==> config.mk <==
export PLATFORM = ihp-sg13g2
export DESIGN_NAME = spi_read_serializer
export DESIGN_NICKNAME = d
export VERILOG_FILES = /design/src/rtl/spi_read_serializer.sv
export SDC_FILE = /design/constraint.sdc
export NUM_CORES = 1
export LEC_CHECK = 0
export ABC_CLOCK_PERIOD_IN_PS = 1150
export BUFFER_PORTS_ARGS = -buffer_cell sg13g2_buf_2
export CAP_MARGIN = 10
export CORE_ASPECT_RATIO = 1.2
export CORE_MARGIN = 25
export CORE_UTILIZATION = 50
export CTS_CLUSTER_SIZE = 5
export DETAILED_ROUTE_END_ITERATION = 10
export PLACE_DENSITY = 0.79
export RECOVER_POWER = 25
export SYNTH_ARGS = -nofsm -noshare
export SYNTH_HDL_FRONTEND = slang
export SYNTH_SLANG_ARGS = --single-unit
==> constraint.sdc <==
create_clock -name spi_clk -period 1.15 [get_ports spi_clk]
set_input_delay 0.23 -clock spi_clk [delete_from_list [all_inputs] [get_ports spi_clk]]
set_output_delay 0.23 -clock spi_clk [all_outputs]
set_load 0.005 [all_outputs]
==> src/rtl/spi_read_serializer.sv <==
// ---------------------------------------------------------------------------
// spi_read_serializer
//
// SPI peripheral-side front end. It receives an MSB-first command byte
// {write_flag, start_address[ADDR_W-1:0]}. A read command fetches bytes from
// a register file and shifts them out on poci, MSB first. A write command
// parks the block in WRITE with the read port idle. Pulling full_rstn low
// (chip-select high, or system reset) ends any transaction.
//
// Build option: define ADDR_AUTOINC_EN to step the read address after every
// byte. When it is undefined, every byte re-reads the start address.
//
// Ports
//   spi_clk    in   SPI clock; all state advances on the rising edge
//   full_rstn  in   async active-low reset (cs AND rstn)
//   pico       in   controller-to-peripheral data, sampled on rising edge
//   poci       out  peripheral-to-controller data, updated on falling edge
//   rd_en      out  combinational read strobe to the register file
//   rd_addr    out  combinational read address, valid while rd_en=1
//   rdata      in   register-file data, combinational from rd_addr
//   is_read    out  registered; set once a read command is decoded
//   tx_bytes   out  registered, saturating count of bytes loaded for transmit
// ---------------------------------------------------------------------------
module spi_read_serializer #(
    parameter int ADDR_W = 7
) (
    input  logic              spi_clk,
    input  logic              full_rstn,
    input  logic              pico,
    output logic              poci,
    output logic              rd_en,
    output logic [ADDR_W-1:0] rd_addr,
    input  logic [7:0]        rdata,
    output logic              is_read,
    output logic [7:0]        tx_bytes
);

    typedef enum logic [1:0] {
        ST_CMD   = 2'd0,
        ST_READ  = 2'd1,
        ST_WRITE = 2'd2
    } state_t;

    state_t            state_r;
    logic [2:0]        bit_cnt_r;
    logic [ADDR_W-1:0] cmd_sr_r;
    logic [7:0]        tx_sr_r;
    logic [ADDR_W-1:0] addr_r;
    logic              is_read_r;
    logic [7:0]        tx_bytes_r;
    logic              poci_r;

    logic              rd_en_s;
    logic [ADDR_W-1:0] rd_addr_s;
    logic [ADDR_W-1:0] start_addr_s;

    // Address held for the following byte: stepped or held by build option.
    function automatic logic [ADDR_W-1:0] next_addr(input logic [ADDR_W-1:0] a);
`ifdef ADDR_AUTOINC_EN
        next_addr = a + {{(ADDR_W-1){1'b0}}, 1'b1};
`else
        next_addr = a;
`endif
    endfunction

    // The last command bit is still on pico, so it is spliced in directly.
    assign start_addr_s = {cmd_sr_r[ADDR_W-2:0], pico};

    // Read strobe and address: first fetch at the end of the command byte,
    // then one fetch at the last bit of every transmitted byte.
    always_comb begin
        rd_en_s   = 1'b0;
        rd_addr_s = addr_r;
        if (!full_rstn) begin
            rd_en_s   = 1'b0;
            rd_addr_s = addr_r;
        end else begin
            case (state_r)
                ST_CMD: begin
                    if ((bit_cnt_r == 3'd7) && !cmd_sr_r[ADDR_W-1]) begin
                        rd_en_s   = 1'b1;
                        rd_addr_s = start_addr_s;
                    end else begin
                        rd_en_s   = 1'b0;
                        rd_addr_s = addr_r;
                    end
                end
                ST_READ: begin
                    if (bit_cnt_r == 3'd7) begin
                        rd_en_s   = 1'b1;
                        rd_addr_s = addr_r;
                    end else begin
                        rd_en_s   = 1'b0;
                        rd_addr_s = addr_r;
                    end
                end
                default: begin
                    rd_en_s   = 1'b0;
                    rd_addr_s = addr_r;
                end
            endcase
        end
    end

    // Command decode, transmit shift register, address and byte counter.
    always_ff @(posedge spi_clk or negedge full_rstn) begin
        if (!full_rstn) begin
            state_r    <= ST_CMD;
            bit_cnt_r  <= 3'd0;
            cmd_sr_r   <= {ADDR_W{1'b0}};
            tx_sr_r    <= 8'd0;
            addr_r     <= {ADDR_W{1'b0}};
            is_read_r  <= 1'b0;
            tx_bytes_r <= 8'd0;
        end else begin
            bit_cnt_r <= bit_cnt_r + 3'd1;
            if (rd_en_s) begin
                addr_r <= next_addr(rd_addr_s);
                if (tx_bytes_r != 8'd255) begin
                    tx_bytes_r <= tx_bytes_r + 8'd1;
                end
            end
            case (state_r)
                ST_CMD: begin
                    cmd_sr_r <= {cmd_sr_r[ADDR_W-2:0], pico};
                    if (bit_cnt_r == 3'd7) begin
                        if (cmd_sr_r[ADDR_W-1]) begin
                            state_r <= ST_WRITE;
                        end else begin
                            state_r   <= ST_READ;
                            is_read_r <= 1'b1;
                            tx_sr_r   <= rdata;
                        end
                    end
                end
                ST_READ: begin
                    if (bit_cnt_r == 3'd7) begin
                        tx_sr_r <= rdata;
                    end else begin
                        tx_sr_r <= {tx_sr_r[6:0], 1'b0};
                    end
                end
                ST_WRITE: begin
                    state_r <= ST_WRITE;
                end
                default: begin
                    state_r <= ST_CMD;
                end
            endcase
        end
    end

    // Launch on the falling edge so the controller samples a settled bit
    // on the next rising edge; quiet outside READ.
    always_ff @(negedge spi_clk or negedge full_rstn) begin
        if (!full_rstn) begin
            poci_r <= 1'b0;
        end else begin
            poci_r <= (state_r == ST_READ) ? tx_sr_r[7] : 1'b0;
        end
    end

    assign poci     = poci_r;
    assign rd_en    = rd_en_s;
    assign rd_addr  = rd_addr_s;
    assign is_read  = is_read_r;
    assign tx_bytes = tx_bytes_r;

endmodule

==> run metrics, run 1 <==
outcome=finished, violations left; failing checks=negative setup slack; CP Max Fanout=4; sequential share of power=61.9%; clk slew on worst S/H paths=0.04 ns; Clock Skew=0.00699 ns; Metal3 wire length=2.30 mm; unrepaired setup endpoints after global routing=true; Util after Layout=63.5%; Comb power frac=23.1%; critical path startpoint=bit_cnt_r[1]$_DFF_PN0_; First-pass DRT Iterations=4; Hold WS=0.164 ns; Main synth FF type=dfrbpq_1; Tightest Hold Check Type=input port to flop; routed len/inst=23.6 um; Slew Viols, Final=0; max layer used=Metal4; Cell Pwr Density=1130 nW/um^2; port bufs=28; Reg-to-Reg End=tx_bytes[6]$_DFFE_PN0P_; H-tree Lvls=3; Slew @ Worst Pin=0.249 ns; GPL Wtd Cong=0.481; share of cells above drive strength 1=25.3%; Rows=22; die area=16500 um^2; Die W=122 um; maximum root-to-sink buffer count=2; Max-cap violations=0; placed cells=192; Starting Density=52.0%; PnR worst setup slack=-0.267 ns; syn_nets=155; routed vias/inst=5.57; Final #Nets=224; Yosys cell types=27; CTS hold repair buffers=0; Metal4 routed WL=72 um; First DRT Iteration DRCs=77; R2R setup slack=0 ns; Die Y=136 um; worst setup path class=flop to output pin; Vias=1208; Leakage=162 nW; final hold viol count=0; routed length on Metal2=2.76 mm; #FFs+latches synth=37; NetSw=0.910 mW; Filler cells=278; period utilization=123%; CTS tree=done; Critical Path AT=1.19 ns; largest net degree at the start of global routing=9; vias in the first global route=1320; GR Util All Layers=4.61%; Syn Area/Cell=21.3 um^2; Syn Std Cell Area=3070 um^2; Sw Ratio=21.5%; CP endpoint kind=output pin; Pwr Total=4.23 mW; synthesized netlist cell count=144; endpoints failing setup=9; Worst-Skew Late Latency=0.22 ns; Routed Antenna Nets=0; Critical Path End=rd_addr[6]; global-route wire length before repair=8.14 mm; area growth from synthesis to layout=22.1%; part of the Yosys area used for sequential elements=59.0%; P_int=3.32 mW; initial antenna violation count=0; Req. time, crit path=0.92 ns; Startpoint Class=flop; maximum vdd drop=5260 uV; R2R cell count=6; Tap Cells=0; diode count=0; Total Neg Setup Slack=-1.88 ns; TritonCTS buffer count=9; DPL Wire Length=3.78 mm; minimum clock period=1.42 ns; max-fanout violation count=0; clock share of power=14.9%; Max transition margin=90.1%; DRC viols=0; I/O pins=29; fmax=0.706 GHz; total grt overflow=0; Post-Layout Cell Count=217; Routed WL=5.13 mm; RR Startpoint=bit_cnt_r[2]$_DFF_PN0_; CTS sink cnt=37; Yosys warning total=1; Root Buffer=buf_4; core region area=5910 um^2
[state kept, by name, summed over array words and instances, names as in the netlist]
register and cells:
addr_r 7, bit_cnt_r 3, cmd_sr_r 7, is_read 1, poci 1, state_r 2
tx_bytes 8, tx_sr_r 8
[cell type report]
class	instances	area [um^2]	share of cell area, %
Sequential cell	37	1820	48.5
Timing Repair Buffer	62	553	14.7
Clock buffer	12	152	4.06
Inverter	13	70.8	1.88
Clock inverter	4	21.8	0.580
Multi-Input combinational cell	89	1140	30.3
[per-stage QoR]
| stage | area [um^2] | worst slack [ns] |
|---|---|---|
| after floorplan | 3080 | 0.00145 |
| after global placement | 3460 | -0.00602 |
| after detailed placement | 3460 | -0.0213 |
| after CTS | 3700 | -0.201 |
| after global routing | 3750 | -0.368 |
| final | 3750 | -0.267 |
[worst max-delay path, stage by stage, from the launching register on]
cell,delay [ns]
dfrbpq_2,0.20
nand3_1,0.13
nor4_2,0.20
nand2_2,0.10
buf_2,0.12
mux2_1,0.14
buf_2,0.08
[per-layer routing]
layer	vias up	GRT usage [%]
Metal1	665	-
Metal2	529	11.6
Metal3	14	7.31
Metal4	0	0
Metal5	-	0
[logic make-up after synthesis]
kind of cell | after synthesis | share of synthesized area, %
compound gates | 23 | 6.91
xor+xnor | 3 | 1.42
buf+inv | 18 | 4.25
flops | 37 | 59.0
mux | 30 | 17.7
simple gates | 33 | 10.7
[worst min path at each step]
| stage | to | slack (ns) | startpoint | depth (start not counted) |
|---|---|---|---|---|
| finish | tx_sr_r[0]$_DFFE_PN0P_ | 0.16 | rdata[0] | 3 |
| global placement | state_r[1]$_DFFE_PN0P_ | 0.27 | state_r[0]$_DFFE_PN0P_ | 1 |
| global route | tx_sr_r[0]$_DFFE_PN0P_ | 0.15 | rdata[0] | 3 |
| floorplan | state_r[1]$_DFFE_PN0P_ | 0.26 | state_r[0]$_DFFE_PN0P_ | 1 |
| detailed placement | state_r[1]$_DFFE_PN0P_ | 0.28 | state_r[0]$_DFFE_PN0P_ | 1 |
| CTS | tx_sr_r[0]$_DFFE_PN0P_ | 0.15 | rdata[0] | 3 |
[synthesized netlist by cell type (all sizes together) (2+ instances only)]
cell type,count,area (um^2)
inv,14,76.2
buf,4,54.4
nor4,2,43.5
a21oi,6,54.4
nor2,5,36.3
and2,2,18.1
nand4,2,21.8
nand2b,2,18.1
dfrbpq,37,1810
mux2,30,544
nor3,2,25.4
o21ai,16,145
nand3,6,54.4
nor2b,3,30.8
nand2,6,47.2
xnor2,2,29.0
[cells in the final DEF, fill, tap and decap left out]
cell	Yosys	routed
nand4_1	2	2
buf_4	1	11
nand3_1	6	6
buf_2	1	31
nor3_2	1	1
inv_1	14	17
nor2_1	5	5
nand2_1	5	5
a21o_1	1	1
nand3b_1	1	1
or2_1	1	1
mux2_1	30	30
and3_1	1	1
and2_2	0	1
a21oi_1	6	6
buf_8	1	2
nor4_2	2	2
nor2b_2	1	2
and2_1	2	1
dfrbpq_2	0	4
buf_1	1	30
xor2_1	1	1
xnor2_1	2	2
nor2b_1	2	1
o21ai_1	16	16
nor3_1	1	1
nand2_2	1	1
nand2b_1	2	2
dfrbpq_1	37	33
[power groups by stage]
stage | Sequential, mW | Combinational [mW] | Clock [mW]
floorplan | 2.59 | 0.602 | 0.00649
global placement | 2.62 | 0.923 | 0.00649
detailed placement | 2.64 | 0.953 | 0.00649
CTS | 2.63 | 0.957 | 0.653
global route | 2.67 | 1.09 | 0.715
finish | 2.62 | 0.979 | 0.632
[repair_timing]
action / CTS / global route
resized for setup: 4 / 11
gates cloned: 0 / 0
setup endpoints to repair: 9 / 27
pin swaps: 3 / 8
setup buffers: 7 / 5
(Power assumes the default switching activity.)
==> run 2, diff against run 1 <==
==> config.mk (replaced) <==
export PLATFORM = ihp-sg13g2
export DESIGN_NAME = spi_read_serializer
export DESIGN_NICKNAME = d
export VERILOG_FILES = /design/src/rtl/spi_read_serializer.sv
export SDC_FILE = /design/constraint.sdc
export NUM_CORES = 1
export LEC_CHECK = 0
export ABC_CLOCK_PERIOD_IN_PS = 1600
export BUFFER_PORTS_ARGS = -buffer_cell sg13g2_buf_2
export CAP_MARGIN = 10
export CORE_ASPECT_RATIO = 1.2
export CORE_MARGIN = 25
export CORE_UTILIZATION = 55
export CTS_CLUSTER_SIZE = 5
export DETAILED_ROUTE_END_ITERATION = 10
export PLACE_DENSITY = 0.82
export RECOVER_POWER = 25
export REMOVE_ABC_BUFFERS = 1
export SYNTH_ARGS = -nofsm -noshare
export SYNTH_HDL_FRONTEND = slang
export SYNTH_SLANG_ARGS = --single-unit
==> constraint.sdc (replaced) <==
create_clock -name spi_clk -period 1.6 [get_ports spi_clk]
set_input_delay 0.32 -clock spi_clk [delete_from_list [all_inputs] [get_ports spi_clk]]
set_output_delay 0.32 -clock spi_clk [all_outputs]
set_load 0.005 [all_outputs]
==> run 2 against run 1 <==
  * The flow now finishes without violations
  * Final area fell by 5.2%
  * Critical path depth is 5 lower
  * Worst hold slack better by 0.087 ns
  * Sequential power shrank 27%
  * Register-to-register slack gained 0.24 ns
  * Flip-flop and latch count unchanged
  * Via count shrank 5.0%
  * Non-clock buffer count is 17 lower
  * Total power decreased by 30%
  * Die area shrank 5.6%
  * Cell count is 8.8% lower
  * Global-route usage about the same
  * Largest power group unchanged
==> run metrics, run 2 (same netlist as run 1, synthesis figures left out) <==
outcome=finished clean; Filler cells=259 (-6.8%); Max-cap violations=0 (unchanged); First DRT Iteration DRCs=74 (-3.9%); GPL Wtd Cong=0.509 (+5.7%); Req. time, crit path=1.28 ns (+0.36 ns); R2R setup slack=0.24 ns (+0.24 ns); endpoints failing setup=0 (-9); CTS hold repair buffers=0 (unchanged); diode count=0 (unchanged); Metal4 routed WL=34 um (-53%); final hold viol count=0 (unchanged); slowest stage delay, CP=0.18 ns (-0.02 ns); global-route wire length before repair=7.64 mm (-6.2%); Metal3 wire length=2.02 mm (-12%); core region area=5370 um^2 (-9.1%); Routed WL=4.99 mm (-2.7%); Max transition margin=82.4% (-7.7 points); Worst Path Buf+Inv=1 (-1); Starting Density=57.2% (+5.2 points); Slew Viols, Final=0 (unchanged); Util after Layout=66.3% (+2.7 points); DRC viols=0 (unchanged); PnR worst setup slack=0.0111 ns (+0.278 ns); CP endpoint kind=output pin; Root Buffer=buf_4; maximum root-to-sink buffer count=2 (unchanged); port bufs=28 (unchanged); critical path's top delay family=flip-flops; routed length on Metal2=2.94 mm (+6.5%); routed vias/inst=5.79 (+4.1%); Clock Skew=0.00733 ns (+0.000337 ns); commonest non-fill, non-tap cells in the layout=dfrbpq_1, mux2_1, buf_2, inv_1, buf_1; maximum vdd drop=7840 uV (+49%); First-pass DRT Iterations=4 (unchanged); H-tree Lvls=3 (unchanged); worst-path cell chain=buf_2; GR Util All Layers=4.57% (-0.041 points); Final #Nets=207 (-7.6%); commonest non-fill, non-tap cell in the layout=dfrbpq_1; initial antenna violation count=0 (unchanged); Tap Cells=0 (unchanged); worst setup path class=flop to output pin; Critical Path AT=1.27 ns (+0.08 ns); area post-placement=3370 um^2 (-2.5%); largest net degree at the start of global routing=9 (unchanged); share of cells above drive strength 1=22.2% (-3.1 points); Routed Antenna Nets=0 (unchanged); pre-CTS setup slack=0.182 ns (+0.203 ns); Total Neg Setup Slack=0 ns (+1.88 ns); Die W=118 um (-2.7%); Vias=1147 (-5.0%); TritonCTS buffer count=9 (unchanged); Leakage=133 nW (-18%); total grt overflow=0 (unchanged); die area=15600 um^2 (-5.6%); area growth from synthesis to layout=15.8%; max-fanout violation count=0 (unchanged); Slew @ Worst Pin=0.441 ns (+0.192 ns); routed len/inst=25.2 um (+6.6%); vias in the first global route=1181 (-11%); unrepaired setup endpoints after global routing=true; CTS tree=done; slowest cell on the critical path=dfrbpq_1; DPL Wire Length=3.82 mm (+0.92%); Worst-Skew Late Latency=0.23 ns (about the same); Die Y=132 um (-2.9%); design area=3560 um^2 (-5.2%); Rows=21 (-4.5%); Startpoint Class=flop; clk slew on worst S/H paths=0.05 ns (about the same); CTS sink cnt=37 (unchanged); Cell Pwr Density=837 nW/um^2 (-26%); CP Max Fanout=1 (-3); Tightest Hold Check Type=input port to flop; Pwr Total=2.98 mW (-30%); I/O pins=29 (unchanged)
[run 2: timing repair]
| item | CTS | global route |
|---|---|---|
| setup buffers | 2 | 2 |
| pin swaps | 1 | 2 |
| resized for setup | 0 | 2 |
| cloned | 0 | 0 |
| setup endpoints to repair | 6 | 8 |
[run 2: path summary, 6_finish.rpt]
check / start / endpoint / cells after the start
max: poci$_DFF_NN0_ / poci / 1
min in group asynchronous: full_rstn / state_r[1]$_DFFE_PN0P_ / 1
min reg2reg: bit_cnt_r[1]$_DFF_PN0_ / bit_cnt_r[1]$_DFF_PN0_ / 1
max in group asynchronous: full_rstn / poci$_DFF_NN0_ / 1
min: rdata[0] / tx_sr_r[0]$_DFFE_PN0P_ / 3
max reg2reg: state_r[1]$_DFFE_PN0P_ / poci$_DFF_NN0_ / 2
[run 2: area by class of cell]
| type | instances | area, um^2 | area share [%] |
|---|---|---|---|
| clock buffer | 10 | 138 | 3.87 |
| clock inverter | 4 | 21.8 | 0.612 |
| multi-input combinational | 89 | 1130 | 31.8 |
| sequential | 37 | 1810 | 51.0 |
| inverter | 13 | 70.8 | 1.99 |
| timing repair buffer | 45 | 385 | 10.8 |
[run 2: report_power, final]
part / total (mW) / internal [mW] / switching, mW
clock: 0.441 / 0.221 / 0.221
combinational: 0.633 / 0.387 / 0.246
sequential: 1.90 / 1.71 / 0.191
[run 2: metrics by stage]
step | hold slack, ns | std cells
3_3_place_gp | 0.292 | 181
6_report | 0.251 | 198
5_1_grt | 0.244 | 198
4_1_cts | 0.248 | 196
3_5_place_dp | 0.297 | 181
2_1_floorplan | 0.278 | 140
[run 2: layer usage]
metal,up-vias,share of wire (%),track usage [%]
Metal1,632,-,-
Metal2,501,59,12.1
Metal3,14,40,6.81
Metal4,0,0.68,0
Metal5,-,0,0
